==> src/rtl/pawn.sv <==
// ---------------------------------------------------------------------------
// pawn - hardware move generator for a single pawn.
//
// Software programs the board locations and the pawn ID through a small
// Avalon-MM slave, then writes register 0 to start a run. The block copies
// the 64-square input board from memory into a local array and scans it
// for the pawn. It then writes one complete successor board to the output
// area for every legal move. Moves are tried in this order: single push,
// double push, capture toward file-1, capture toward file+1. When the run
// finishes, register 0 holds the number of boards written.
//
// Ports
//   clk, rst_n             clock, asynchronous active-low reset
//   slave_*                control/status slave. Registers:
//                          0 start (write) / count (read)
//                          1 OUT_BASE, 2 PIECE (signed 8b), 3 IN_BASE
//   master_*               board memory master. Byte-per-square addressing.
//                          One read is outstanding at a time.
//                          Write data is the sign-extended square code.
// ---------------------------------------------------------------------------
module pawn #(
    parameter int MAX_MOVES = 4
) (
    input  logic        clk,
    input  logic        rst_n,
    output logic        slave_waitrequest,
    input  logic [3:0]  slave_address,
    input  logic        slave_read,
    output logic [31:0] slave_readdata,
    input  logic        slave_write,
    input  logic [31:0] slave_writedata,
    input  logic        master_waitrequest,
    output logic [31:0] master_address,
    output logic        master_read,
    input  logic [31:0] master_readdata,
    input  logic        master_readdatavalid,
    output logic        master_write,
    output logic [31:0] master_writedata
);

    typedef enum logic [2:0] {
        IDLE, READ_BOARD, FIND, GEN, WRITE_BOARD, DONE
    } state_t;

    // Result of evaluating the current candidate move.
    typedef struct packed {
        logic       ok;
        logic [5:0] tgt;
    } move_t;

    // Candidates are numbered 0..3 in the order they are tried.
    localparam logic [1:0] LAST_CAND = 2'(MAX_MOVES - 1);

    state_t            state, state_nxt;
    logic [31:0]       out_base, in_base;
    logic [7:0]        piece;
    logic [3:0]        count;
    logic [63:0][7:0]  board;
    logic [5:0]        idx;       // square index for read, scan and write
    logic [5:0]        src, tgt;
    logic [1:0]        cand;
    logic              rd_acc;    // read address accepted, waiting for data

    logic              busy, start, reg_we;
    logic              is_pawn, white;
    move_t             mv;
    logic [7:0]        wr_byte;

    logic signed [7:0] delta, tgt_s;
    logic [5:0]        tgt6, mid6;
    logic [7:0]        tsq, mid;
    logic              on_board, home, enemy;

    // Only bits [7:0] of a board word are meaningful.
    logic              unused_rd_bits;
    assign unused_rd_bits = ^master_readdata[31:8];

    // ---------------------------------------------------------------- slave
    assign busy   = (state == READ_BOARD) || (state == FIND) ||
                    (state == GEN) || (state == WRITE_BOARD);
    // An addr-0 access during a run is stalled. The result is then
    // released in DONE, once count is final.
    assign slave_waitrequest = busy && (slave_read || slave_write) &&
                               (slave_address == 4'd0);
    assign start  = !busy && slave_write && (slave_address == 4'd0);
    assign reg_we = !busy && slave_write;

    always_comb begin
        slave_readdata = 32'd0;
        case (slave_address)
            4'd0:    slave_readdata = {28'd0, count};
            4'd1:    slave_readdata = out_base;
            4'd2:    slave_readdata = {{24{piece[7]}}, piece};
            4'd3:    slave_readdata = in_base;
            default: slave_readdata = 32'd0;
        endcase
    end

    // ------------------------------------------------------ move evaluation
    assign is_pawn = (piece != 8'd0) && ($signed(piece) >= -8'sd8) &&
                     ($signed(piece) <= 8'sd8);
    assign white   = !piece[7];

    always_comb begin
        delta = 8'sd0;
        mv    = '0;
        case (cand)
            2'd0:    delta = white ? 8'sd8  : -8'sd8;
            2'd1:    delta = white ? 8'sd16 : -8'sd16;
            2'd2:    delta = white ? 8'sd7  : -8'sd9;   // file-1
            default: delta = white ? 8'sd9  : -8'sd7;   // file+1
        endcase
        // Signed target square. This catches pushes off the first or last rank.
        tgt_s    = $signed({2'b00, src}) + delta;
        on_board = (tgt_s >= 8'sd0) && (tgt_s <= 8'sd63);
        tgt6     = tgt_s[5:0];
        tsq      = board[tgt6];
        // Intermediate square of a double push. Only used from the home
        // rank, so it never leaves the board.
        mid6     = white ? (src + 6'd8) : (src - 6'd8);
        mid      = board[mid6];
        home     = white ? (src[5:3] == 3'd1) : (src[5:3] == 3'd6);
        // An enemy is a non-empty square with the opposite sign. A white
        // pawn captures negatives, a black pawn captures positives.
        enemy    = (tsq != 8'd0) && (tsq[7] == white);
        mv.tgt   = tgt6;
        case (cand)
            2'd0:    mv.ok = on_board && (tsq == 8'd0);
            2'd1:    mv.ok = home && (mid == 8'd0) && (tsq == 8'd0);
            2'd2:    mv.ok = on_board && (src[2:0] != 3'd0) && enemy;
            default: mv.ok = on_board && (src[2:0] != 3'd7) && enemy;
        endcase
    end

    // --------------------------------------------------------------- master
    // The successor is the input board with the source square cleared and
    // the target square set to the pawn.
    assign wr_byte = (idx == src) ? 8'd0 :
                     (idx == tgt) ? piece : board[idx];

    always_comb begin
        master_read      = 1'b0;
        master_write     = 1'b0;
        master_address   = 32'd0;
        master_writedata = 32'd0;
        case (state)
            READ_BOARD: begin
                master_read    = !rd_acc;
                master_address = in_base + {26'd0, idx};
            end
            WRITE_BOARD: begin
                master_write     = 1'b1;
                master_address   = out_base + {22'd0, count, 6'd0} + {26'd0, idx};
                master_writedata = {{24{wr_byte[7]}}, wr_byte};
            end
            default: ;
        endcase
    end

    // ----------------------------------------------------------- next state
    always_comb begin
        state_nxt = state;
        case (state)
            IDLE, DONE:
                state_nxt = start ? READ_BOARD : IDLE;
            READ_BOARD:
                if (rd_acc && master_readdatavalid && (idx == 6'd63))
                    state_nxt = FIND;
            FIND:
                if (!is_pawn)                 state_nxt = DONE;
                else if (board[idx] == piece) state_nxt = GEN;
                else if (idx == 6'd63)        state_nxt = DONE;
            GEN:
                if (mv.ok)                    state_nxt = WRITE_BOARD;
                else if (cand == LAST_CAND)   state_nxt = DONE;
            WRITE_BOARD:
                if (!master_waitrequest && (idx == 6'd63))
                    state_nxt = (cand == LAST_CAND) ? DONE : GEN;
            default:
                state_nxt = IDLE;
        endcase
    end

    // ------------------------------------------------------------- datapath
    always_ff @(posedge clk or negedge rst_n) begin
        if (!rst_n) begin
            state    <= IDLE;
            out_base <= '0;
            in_base  <= '0;
            piece    <= '0;
            count    <= '0;
            board    <= '0;
            idx      <= '0;
            src      <= '0;
            tgt      <= '0;
            cand     <= '0;
            rd_acc   <= 1'b0;
        end else begin
            state <= state_nxt;

            if (reg_we) begin
                case (slave_address)
                    4'd1:    out_base <= slave_writedata;
                    4'd2:    piece    <= slave_writedata[7:0];
                    4'd3:    in_base  <= slave_writedata;
                    default: ;
                endcase
            end

            case (state)
                IDLE, DONE: begin
                    if (start) begin
                        count  <= '0;
                        idx    <= '0;
                        cand   <= '0;
                        rd_acc <= 1'b0;
                    end
                end
                READ_BOARD: begin
                    if (!rd_acc) begin
                        if (!master_waitrequest) rd_acc <= 1'b1;
                    end else if (master_readdatavalid) begin
                        board[idx] <= master_readdata[7:0];
                        idx        <= idx + 6'd1;    // wraps to 0 for FIND
                        rd_acc     <= 1'b0;
                    end
                end
                FIND: begin
                    if (board[idx] == piece) src <= idx;
                    else                     idx <= idx + 6'd1;
                end
                GEN: begin
                    if (mv.ok) begin
                        tgt <= mv.tgt;
                        idx <= '0;
                    end else begin
                        cand <= cand + 2'd1;
                    end
                end
                WRITE_BOARD: begin
                    if (!master_waitrequest) begin
                        idx <= idx + 6'd1;
                        if (idx == 6'd63) begin
                            count <= count + 4'd1;
                            cand  <= cand + 2'd1;
                        end
                    end
                end
                default: ;
            endcase
        end
    end

endmodule

==> config.mk <==
export PLATFORM = ihp-sg13g2
export DESIGN_NAME = pawn
export DESIGN_NICKNAME = d
export VERILOG_FILES = /design/src/rtl/pawn.sv
export SDC_FILE = /design/constraint.sdc
export NUM_CORES = 1
export LEC_CHECK = 0
export ABC_AREA = 1
export BUFFER_PORTS_ARGS = -buffer_cell sg13g2_buf_4
export CELL_PAD_IN_SITES_DETAIL_PLACEMENT = 1
export CELL_PAD_IN_SITES_GLOBAL_PLACEMENT = 1
export CORE_MARGIN = 18
export CORE_UTILIZATION = 52
export DETAILED_ROUTE_END_ITERATION = 8
export PLACE_DENSITY = 0.88
export SYNTH_ARGS = -nofsm -noshare
export SYNTH_HDL_FRONTEND = slang
export SYNTH_SLANG_ARGS = --single-unit
==> constraint.sdc <==
create_clock -name clk -period 6.1 [get_ports clk]
set_clock_uncertainty 0.2 [all_clocks]
set_input_delay 0.915 -clock clk [delete_from_list [all_inputs] [get_ports clk]]
set_output_delay 0.915 -clock clk [all_outputs]
set_load 0.01 [all_outputs]
Word level (Yosys, flattened, before mapping)
Cells that the tools add are included. W data, S select, Z words.

Add/subtract/negate cells: 9. $lt $le $gt $ge: 8. Equality and inequality tests: 31. Muxes and demuxes: 55. Reductions and logical operators: 51.

Operators by type and width (count): $bwmux W512 (1); $bmux W8 S6 (3); $pmux W32 S4 (1); $mux W8 (10); $add A32 B6 Y32 (2); $pmux W32 S2 (1); $demux W8 S6 (1); $mux W6 (7); $add A32 B10 Y32 (1); $mux W32 (1); $pmux W6 S5 (1); $mux W3 (8); $pmux W8 S3 (1); $lt A6 B7 Y1 const B (3); $logic_and A1 B1 Y1 (19); $logic_not A8 Y1 (2); $reduce_bool A8 Y1 (2); $pmux W3 S5 (1); $ne A2 B2 Y1 const B (7); $eq A6 B6 Y1 (2); $mux W4 (3); $reduce_and A2 Y1 (6); $eq A3 B3 Y1 const B (3); $add A7 B8 Y8 (1); other kinds (42) (67).

Register bits: 612. Output and inout port bits: 99. Logic and storage cells: 228.

Longest topological paths before layout
Gate-level depths: netlist of the first run.

Depth in word-level cells: 11. Gate-level depth with buffers: 26. Mapped depth without buffers: 23.

Worst setup path after synthesis of the first run
Ideal clock, no wire load.

Kind: flip-flop to output port. From: register idx[0]. To: output master_address[31]. Data arrival time: 2.253 ns. Path slack: 2.732 ns. Stages on the path, launching flop included: 23. Cell sequence: dfrbpq_1 buf_8 nand2_2 o21ai_1 nand2_2 nand2_2 nand3_1 nand2_2 nand4_1 buf_4 nor3_2 nand4_1 buf_4 nor3_2 nand4_1 nor3_2 nand4_1 buf_4 nor3_2 nand3_1 nand2b_2 nand3_1 nand2_1.

Longest elaborated chain between the ends: 2.

RTL lines: from (decl) (line 59) `logic [5:0] idx;`; from (signal assigned) (line 224) `idx <= idx + 6'd1;`; from (signal assigned) (line 230) `else idx <= idx + 6'd1;`; from (signal assigned) (line 242) `idx <= idx + 6'd1;`; $add A32 B6 Y32 (on tied branches) (line 153, 149); $pmux W32 S2 (*) (line 146) `case (state)`; to (decl) (line 33) `output logic [31:0] master_address,`.

Every way passes the cells marked *; elsewhere a longest branch is shown, timed or not.

Final worst setup path of the first run
From: register idx[0]. To: output master_writedata[30].

Longest elaborated chain between the ends: 5.

RTL lines: $bmux W8 S6 (line 139) `(idx == tgt) ? piece : board[idx];`; $mux W8 (not written as such) (line 139); $mux W8 (line 139); $mux W8 (*) (line 138) `assign wr_byte = (idx == src) ? 8'd0 :`; $mux W32 (*) (line 146); to (decl) (line 38) `output logic [31:0] master_writedata`.

Every way passes the cells marked *; elsewhere a longest branch is shown, timed or not. The select of a mux whose other input is x is not followed.

==> impl_metrics.tcl, run 1 <==
set metrics [dict create \
    ir_drop_v 0.00560 \
    power_density_mw_per_mm2 188 \
    cp_max_fo 8 \
    synth_seq_area_share_pct 49.7 \
    p_leak_nw 2870 \
    cts_setup_buffers 0 \
    crit_slowest_cell "nor2_1" \
    core.rowCount 89 \
    synth_flop_cell "dfrbpq_1" \
    crit_path_end_kind "output port" \
    tns_ns 0 \
    hold_path.class "reg -> reg" \
    cp_common_cell "buf_1" \
    core_mm2 0.114 \
    max_cap_violations 0 \
    timing.final.crit_share_pct 82.5 \
    relSlewSlack_pct 59.5 \
    netlist_area_mm2 0.0603 \
    tritoncts "done" \
    clk-insertion-delay-late_ns 0.34 \
    outcome "complete, but fails checks" \
    hold_buffers 0 \
    wl_per_cell_um 36.5 \
    drv_fanout 1 \
    holdWs_ns 0.103 \
    grt_max_degree 17 \
    numCtsBuffers 94 \
    htreeDepth 4 \
    cp_data_required_time_ns 4.98 \
    grt_pass1_vias 32000 \
    synth_cell_types 34 \
    worst_pin_slew_ns 1.02 \
    num_antenna_cells 0 \
    netlist_instances 4173 \
    io_buffers 148 \
    dieHeight_um 377 \
    antenna_left 0 \
    start_util_pct 52.7 \
    cts_max_path_buffers 3 \
    drt-total-wl_um 164000 \
    crit_chain "buf_1, buf_1, inv_1, nor2_1, buf_1, buf_1, buf_1, a22oi_1, a21oi_1, o21ai_1, nand4_1, nor2_1, nor3_1, buf_1, buf_1, buf_1, buf_4" \
    grt-ovfl-total 0 \
    area_delta_synth_final_pct 11.4 \
    fillers 7621 \
    ys_seq_elements 612 \
    grt_setup_unrepaired "no" \
    worstHoldPathCells 2 \
    cts_sinks 612 \
    report.final.setup_viol 0 \
    worstSetupPathType "reg -> out" \
    min_to "board[73]" \
    worst-path-buf-inv 10 \
    clockRootBuffer "buf_16" \
    ys_warn_count 1 \
    gp_congestion 0.542 \
    worstReg2RegEnd "idx[3]" \
    io_pins 173 \
    cts_resized 0 \
    nNetsFinal 4558 \
    critPathMaxStageDelay_ns 0.45 \
    reg2reg_depth 18 \
    clock.fmax_mhz 199 \
    routed_via_density 7.25 \
    final_layout_size_suffix_gt1_share_pct 5.95 \
    num_vias 32500 \
    drc 0 \
    antenna_found_initial 0 \
    grt_pass1_wl_um 245000 \
    start_kind "register" \
    worstPathArrival_ns 3.92 \
    rrSetupSlack_ns 1.60 \
    syn_avg_cell_area_um2 14.5 \
    tap_cells 0 \
    synth_fp_nets 4247 \
    hp-start "board[73]" \
    drtIter0Drc 2439 \
    cpLargestDelayFamily "buffers and inverters" \
    hpwl_um 123000 \
    clk_pin_slew_ns 0.03 \
    hold_viol 0 \
    die-area_mm2 0.142 \
    violations "fanout limit" \
    drt_first_pass_iters 5 \
    grt_usage_pct 14.7 \
    die_x_um 377 \
    drv_slew 0 \
    r2r-start "idx[2]" \
    fin_crit_ns 5.03 \
]
==> cell usage after synthesis, types with 2 or more instances <==
library cell,count,share of area (%)
inv_1,159,1.4
nor2_1,147,1.8
buf_4,7,0.17
a221oi_1,19,0.46
xor2_1,18,0.43
nor3_2,7,0.19
and2_1,18,0.27
mux2_1,5,0.15
or4_1,18,0.43
nand2_2,8,0.14
a22oi_1,255,4.6
nand4_1,44,0.79
nand2b_1,79,1.2
nand2_1,1006,12
a21o_1,16,0.34
buf_2,30,0.45
nand2b_2,2,0.048
and4_1,2,0.048
buf_8,3,0.12
xnor2_1,19,0.46
nor3_1,98,1.5
buf_1,414,5.0
and3_1,5,0.11
nand3_1,155,2.3
dfrbpq_1,612,50
nor4_1,58,1.0
nand3b_1,25,0.53
a21oi_1,146,2.2
nor2b_1,22,0.33
o21ai_1,765,12
or2_1,8,0.12
==> logic make-up after synthesis <==
family	synth area share (%)
AND/OR/NAND/NOR	23.0
AO/OA/AOI/OAI	19.1
buffers and inverters	7.17
flip-flops	49.7
XOR/XNOR	0.891
multiplexers	0.150
==> metrics by stage <==
stage | utilization (%) | power, mW | setup slack, ns | std cells | cell area (um2)
6_report | 58.8 | 12.6 | 1.07 | 4486 | 67200
5_1_grt | 58.8 | 13.0 | 0.724 | 4486 | 67200
4_1_cts | 58.8 | 12.6 | 0.987 | 4486 | 67200
3_5_place_dp | 54.9 | 9.01 | 1.48 | 4388 | 62800
3_3_place_gp | 54.9 | 8.91 | 1.61 | 4388 | 62800
2_1_floorplan | - | 7.92 | 2.73 | 4173 | 60300
==> layout make-up <==
cell class / count / area, um2 / area share (%)
flip-flops and latches: 612 / 30000 / 44.6
multi-input cells: 2947 / 26000 / 38.7
repair buffers: 669 / 5930 / 8.83
clock buffers: 97 / 4400 / 6.55
inverters: 160 / 873 / 1.30
clock inverters: 1 / 10.9 / 0.0162
==> worst reg2reg max path, delay by kind of cell (launching register included) <==
kind | cells | stage delay [ns]
compound gates | 3 | 0.47
xor+xnor | 1 | 0.18
buf+inv | 5 | 1.19
flops | 1 | 0.21
simple gates | 9 | 2.13
==> registers in the layout, summed over array words and instances, names as in the netlist <==
name      cells
src           6
out_base     32
state         3
idx           6
count         4
cand          2
board       512
tgt           6
in_base      32
rd_acc        1
piece         8
==> where the power goes <==
part           switching [mW]  total (mW)  internal [mW]
Combinational            1.92        2.83          0.905
Clock                    1.24        3.55           2.31
Sequential              0.290        6.25           5.96
Total                    3.45        12.6           9.18
==> placed cells by master, fill, tap and decap left out <==
master | netlist | layout
nand3_1 | 155 | 155
a22oi_1 | 255 | 255
nor2b_1 | 22 | 22
mux2_1 | 5 | 5
or3_1 | 1 | 1
buf_16 | 0 | 97
inv_2 | 1 | 1
nor2_1 | 147 | 147
xor2_1 | 18 | 18
nor3_2 | 7 | 7
nand4_1 | 44 | 44
nor2_2 | 1 | 1
a21oi_1 | 146 | 146
or4_1 | 18 | 18
and3_1 | 5 | 5
inv_1 | 159 | 159
dfrbpq_1 | 612 | 612
or2_1 | 8 | 8
xnor2_1 | 19 | 19
and2_1 | 18 | 18
o21ai_1 | 765 | 765
nand2_2 | 8 | 8
a21o_1 | 16 | 16
nand2_1 | 1006 | 1006
buf_1 | 414 | 519
a221oi_1 | 19 | 19
nand2b_2 | 2 | 2
nor4_1 | 58 | 58
nor3_1 | 98 | 98
buf_4 | 7 | 148
buf_2 | 30 | 2
nand2b_1 | 79 | 79
and4_1 | 2 | 2
inv_4 | 0 | 1
nand3b_1 | 25 | 25
==> how the worst max path moves through the flow <==
stage | start | end | slack, ns | depth (start not counted)
after floorplan | idx[0] | master_address[31] | 2.73 | 22
after global placement | idx[0] | master_writedata[20] | 1.61 | 17
after detailed placement | idx[0] | master_writedata[30] | 1.48 | 17
after CTS | idx[0] | master_writedata[30] | 0.99 | 17
after global routing | idx[0] | master_writedata[30] | 0.72 | 17
final | idx[0] | master_writedata[30] | 1.07 | 17
==> per-layer routing <==
metal	global-route usage [%]	part of all wire (%)	vias to the layer above	wire length, um
Metal5	0.356	0.74	-	1200
Metal4	0.903	6.2	55	10200
Metal1	-	-	15300	-
Metal2	36.0	49	15800	80700
Metal3	22.8	44	1348	71500
Note: power is estimated with default switching activity, not from simulation.
==> run 2, diff against run 1 <==
--- a/config.mk
+++ b/config.mk
@@ -10,9 +10,9 @@
 export CELL_PAD_IN_SITES_DETAIL_PLACEMENT = 1
 export CELL_PAD_IN_SITES_GLOBAL_PLACEMENT = 1
 export CORE_MARGIN = 18
-export CORE_UTILIZATION = 52
+export CORE_UTILIZATION = 44
 export DETAILED_ROUTE_END_ITERATION = 8
-export PLACE_DENSITY = 0.88
+export PLACE_DENSITY = 0.8
 export SYNTH_ARGS = -nofsm -noshare
 export SYNTH_HDL_FRONTEND = slang
 export SYNTH_SLANG_ARGS = --single-unit
==> constraint.sdc (replaced) <==
create_clock -name clk -period 4.35 [get_ports clk]
set_clock_uncertainty 0.2 [all_clocks]
set_input_delay 0.6525 -clock clk [delete_from_list [all_inputs] [get_ports clk]]
set_output_delay 0.6525 -clock clk [all_outputs]
set_load 0.01 [all_outputs]
==> run 2 against run 1 <==
The run still ends with fanout limit unresolved; cell area grew 0.75%; critical path depth unchanged; non-clock buffer count up 48; via count shrank 2.4%; utilization fell by 8.8 points; combinational power rose by 43%; global-route usage shrank 2.3 points; largest power group unchanged.
==> impl_metrics.tcl, run 2 (same netlist as run 1, synthesis figures left out) <==
set metrics [dict create \
    worstPathArrival_ns 3.33 \
    drtIter0Drc 2121 \
    place_inst 4421 \
    num_vias 31800 \
    grt-ovfl-total 0 \
    clk_pin_slew_ns 0.03 \
    ir_drop_v 0.00918 \
    clock.fmax_mhz 239 \
    layout_common_cells "nand2_1, o21ai_1, dfrbpq_1" \
    hpwl_um 125000 \
    timing.final.crit_share_pct 96.1 \
    power_density_mw_per_mm2 262 \
    core.rowCount 97 \
    report.final.setup_viol 0 \
    die-area_mm2 0.165 \
    antenna_left 0 \
    grt_pass1_vias 31700 \
    largest_reg_flops 512 \
    grt_pass1_wl_um 240000 \
    start_util_pct 44.5 \
    top_register "board" \
    num_antenna_cells 0 \
    nNetsFinal 4606 \
    cp_data_required_time_ns 3.50 \
    drv_slew 0 \
    dieHeight_um 406 \
    cts_sinks 612 \
    wl_per_cell_um 35.7 \
    internal_power_mw 12.9 \
    final_common_cell "nand2_1" \
    core_mm2 0.136 \
    start_kind "register" \
    sw_frac_of_total_pct 27.3 \
    worstSetupPathType "reg -> out" \
    grt_usage_pct 12.4 \
    routed_via_density 7.00 \
    rrSetupSlack_ns 0.45 \
    outcome "complete, but fails checks" \
    gp_congestion 0.521 \
    final_layout_size_suffix_gt1_share_pct 6.79 \
    clockRootBuffer "buf_16" \
    p_leak_nw 4180 \
    max_cap_violations 0 \
    drc 0 \
    hold_viol 0 \
    tritoncts "done" \
    tns_ns 0 \
    drv_fanout 1 \
    htreeDepth 4 \
    grt_max_degree 17 \
    area_delta_synth_final_pct 12.3 \
    drt-total-wl_um 162000 \
    fin_crit_ns 4.18 \
    antenna_found_initial 0 \
    violations "fanout limit" \
    numCtsBuffers 94 \
    cp_max_fo 8 \
    fillers 9281 \
    top_regs "board x512, in_base x32, out_base x32" \
    combPwrFrac_pct 22.8 \
    final_cells 4534 \
    hold_path.class "reg -> reg" \
    tap_cells 0 \
    clk-insertion-delay-late_ns 0.35 \
    io_buffers 148 \
    drt_first_pass_iters 5 \
    cts_max_path_buffers 3 \
    p_seq_share_pct 49.3 \
    worst_pin_slew_ns 0.969 \
    relSlewSlack_pct 61.4 \
    clockPowerShare_pct 28.0 \
    grt_setup_unrepaired "no" \
    die_x_um 406 \
    crit_path_end_kind "output port" \
    io_pins 173 \
    netSwitchingPower_mw 4.84 \
]
[run 2: path summary, 6_finish.rpt]
kind                        start                    to  depth (start not counted)
min in group asynchronous   rst_n            board[100]                          2
max in group asynchronous   rst_n           out_base[6]                          6
setup reg to reg           idx[1]                src[3]                         18
hold / removal             tgt[5]                tgt[5]                          2
hold reg to reg            tgt[5]                tgt[5]                          2
setup / recovery           idx[1]  master_writedata[28]                         17
[run 2: what timing repair did]
action | 4_1_cts | 5_1_grt
endpoints found under the setup margin | 13 | 16
hold buffers | 0 | 0
hold endpoints to repair | 0 | 0
resized for setup | 2 | 4
setup buffers | 2 | 13
pin swaps | 1 | 5
[run 2: area by class of cell]
class	count	area, um2	share of cell area, %
Multi-Input combinational cell	2947	26000	38.4
Inverter	160	876	1.29
Sequential cell	612	30000	44.3
Timing Repair Buffer	717	6420	9.49
Clock inverter	1	10.9	0.0161
Clock buffer	97	4400	6.50
[run 2: worst max-delay path, cell delays in order (launching register included)]
cell and delay [ns]:
dfrbpq_1 0.22, buf_1 0.17, nor2_1 0.45, buf_2 0.31
buf_2 0.18, a22oi_1 0.10, a21oi_1 0.12, o21ai_1 0.16
nand2_1 0.07, a221oi_1 0.08, nand4_1 0.11, buf_4 0.13
nor2_1 0.06, nor3_1 0.31, buf_8 0.18, buf_8 0.08
buf_2 0.12, buf_4 0.12
[run 2: through the flow]
stage	hold WS [ns]	area, um2	utilization, %	setup slack, ns	total power, mW
2_1_floorplan	0.0761	60300	-	1.24	11.1
3_3_place_gp	0.0869	63100	46.6	0.442	12.6
3_5_place_dp	0.0907	63100	46.6	0.340	12.7
4_1_cts	0.0985	67600	49.9	0.00473	17.7
5_1_grt	0.117	67700	50.0	0.00249	18.4
6_report	0.101	67700	50.0	0.170	17.8
[run 2: power by group through the flow]
| stage | Combinational (mW) | Sequential, mW | Clock, mW |
|---|---|---|---|
| floorplan | 2.55 | 8.56 | 0 |
| global placement | 3.82 | 8.80 | 0 |
| detailed placement | 3.93 | 8.81 | 0 |
| CTS | 3.97 | 8.76 | 4.97 |
| global route | 4.41 | 8.81 | 5.17 |
| finish | 4.04 | 8.75 | 4.97 |
[run 2: layer usage]
| metal | global-route usage [%] | vias to the layer above | wire length, um |
|---|---|---|---|
| Metal1 | - | 15400 | - |
| Metal2 | 29.8 | 15400 | 80000 |
| Metal3 | 20.1 | 911 | 73400 |
| Metal4 | 0.504 | 29 | 7710 |
| Metal5 | 0.0924 | - | 598 |
==> run 3, diff against run 2 <==
--- a/config.mk
+++ b/config.mk
@@ -13,6 +13,7 @@
 export CORE_UTILIZATION = 44
 export DETAILED_ROUTE_END_ITERATION = 8
 export PLACE_DENSITY = 0.8
+export REMOVE_ABC_BUFFERS = 1
 export SYNTH_ARGS = -nofsm -noshare
 export SYNTH_HDL_FRONTEND = slang
 export SYNTH_SLANG_ARGS = --single-unit
==> run 3 against run 2 <==
The run still ends with fanout limit unresolved; flip-flop and latch count unchanged; register-to-register slack got worse by 0.08 ns; utilization about the same; wire length hardly changed; worst setup slack better by 0.045 ns; critical path type unchanged; largest power group unchanged; highest routed layer unchanged.
==> impl_metrics.tcl, run 3 (same netlist as run 1, synthesis figures left out) <==
set metrics [dict create \
    outcome "complete, but fails checks" \
    violations "fanout limit" \
    drtIter0Drc 2241 \
    ir_drop_v 0.0153 \
    io_buffers 148 \
    final_layout_size_suffix_gt1_share_pct 6.76 \
    io_pins 173 \
    tritoncts "done" \
    p_leak_nw 4170 \
    die-area_mm2 0.165 \
    worstSetupPathType "reg -> out" \
    worst_slack_ns 0.215 \
    clockRootBuffer "buf_16" \
    core.rowCount 97 \
    drt_first_pass_iters 5 \
    top_regs "board x512, in_base x32, out_base x32" \
    grt_max_degree 17 \
    num_vias 31900 \
    tap_cells 0 \
    gp_congestion 0.524 \
    grt-ovfl-total 0 \
    tns_ns 0 \
    drv_slew 0 \
    cp_data_required_time_ns 3.50 \
    dieHeight_um 406 \
    nNetsFinal 4615 \
    drv_fanout 1 \
    area_delta_synth_final_pct 12.4 \
    htreeDepth 4 \
    routed_via_density 7.03 \
    fin_util_pct 50.0 \
    num_antenna_cells 0 \
    largest_reg_flops 512 \
    drc 0 \
    holdWs_ns 0.102 \
    antenna_found_initial 0 \
    grt_pass1_vias 31900 \
    power_density_mw_per_mm2 263 \
    wl_per_cell_um 35.6 \
    cts_sinks 612 \
    timing.final.crit_share_pct 95.1 \
    final_common_cell "nand2_1" \
    antenna_left 0 \
    cts_max_path_buffers 3 \
    grt_pass1_wl_um 241000 \
    max_cap_violations 0 \
    crit_path_end_kind "output port" \
    place_ws_ns 0.201 \
    relSlewSlack_pct 61.2 \
    layout_common_cells "nand2_1, o21ai_1, dfrbpq_1" \
    core_mm2 0.136 \
    worst_pin_slew_ns 0.974 \
    cp_max_fo 6 \
    numCtsBuffers 94 \
    drt-total-wl_um 162000 \
    start_util_pct 44.5 \
    worstPathArrival_ns 3.28 \
    hpwl_um 126000 \
    clk_pin_slew_ns 0.03 \
    hold_viol 0 \
    report.final.setup_viol 0 \
    clk-insertion-delay-late_ns 0.35 \
    hold_path.class "reg -> reg" \
    die_x_um 406 \
    grt_usage_pct 12.4 \
    clock.fmax_mhz 242 \
    fin_crit_ns 4.14 \
    top_register "board" \
    grt_setup_unrepaired "yes" \
    hold_buffers 0 \
    start_kind "register" \
    rrSetupSlack_ns 0.37 \
]
==> run 3: path summary, 6_finish.rpt <==
path                       startpoint                  to  depth (start not counted)
min in group asynchronous       rst_n           board[73]                          2
min reg2reg                board[321]          board[321]                          2
max in group asynchronous       rst_n          board[397]                          6
max reg2reg                   cand[0]              idx[5]                         22
max                            idx[0]  master_address[31]                         23
min                        board[321]          board[321]                          2
==> run 3: report_power, final <==
group	internal, mW	switching (mW)
combinational	1.32	2.74
clock	3.24	1.74
sequential	8.36	0.387
total	12.9	4.86
==> run 3: routing by layer <==
layer,track usage (%),routed length [um],up-vias
Metal4,0.633,8930,46
Metal1,-,-,15400
Metal5,0.136,607,-
Metal2,29.6,79200,15300
Metal3,20.2,72900,1181
==> run 3: cell type report <==
| type | instances | area (um2) |
|---|---|---|
| Fill cell | 9328 | 67800 |
| Sequential cell | 612 | 30000 |
| Multi-Input combinational cell | 2947 | 26000 |
| Timing Repair Buffer | 726 | 6470 |
| Clock buffer | 97 | 4400 |
| Inverter | 160 | 873 |
| Clock inverter | 1 | 10.9 |
==> run 3: repair_timing <==
action / CTS / global route
pin swaps: 2 / 8
gates cloned: 0 / 0
endpoints found under the setup margin: 14 / 26
setup buffers: 3 / 19
resized for setup: 2 / 7
==> run 3: stage by stage <==
step | total power, mW | std cells | instance area, um2
finish | 17.8 | 4543 | 67800
global placement | 12.6 | 4423 | 63100
global route | 18.4 | 4543 | 67800
detailed placement | 12.7 | 4423 | 63100
floorplan | 10.9 | 3719 | 56900
CTS | 17.7 | 4524 | 67600
==> run 3: worst max-delay path, stage by stage, from the launching register on <==
cell	delay (ns)
dfrbpq_1	0.28
nand2_2	0.11
o21ai_1	0.17
nand2_2	0.09
nand2_2	0.04
nand3_1	0.17
nand2_2	0.08
nand4_1	0.09
buf_2	0.12
nor3_2	0.17
nand4_1	0.20
nor3_2	0.15
nand4_1	0.14
buf_2	0.12
nor3_2	0.13
nand4_1	0.13
buf_2	0.12
nor3_2	0.11
buf_8	0.11
nand3_1	0.12
nand2b_2	0.05
nand3_1	0.08
nand2_1	0.06
buf_4	0.10
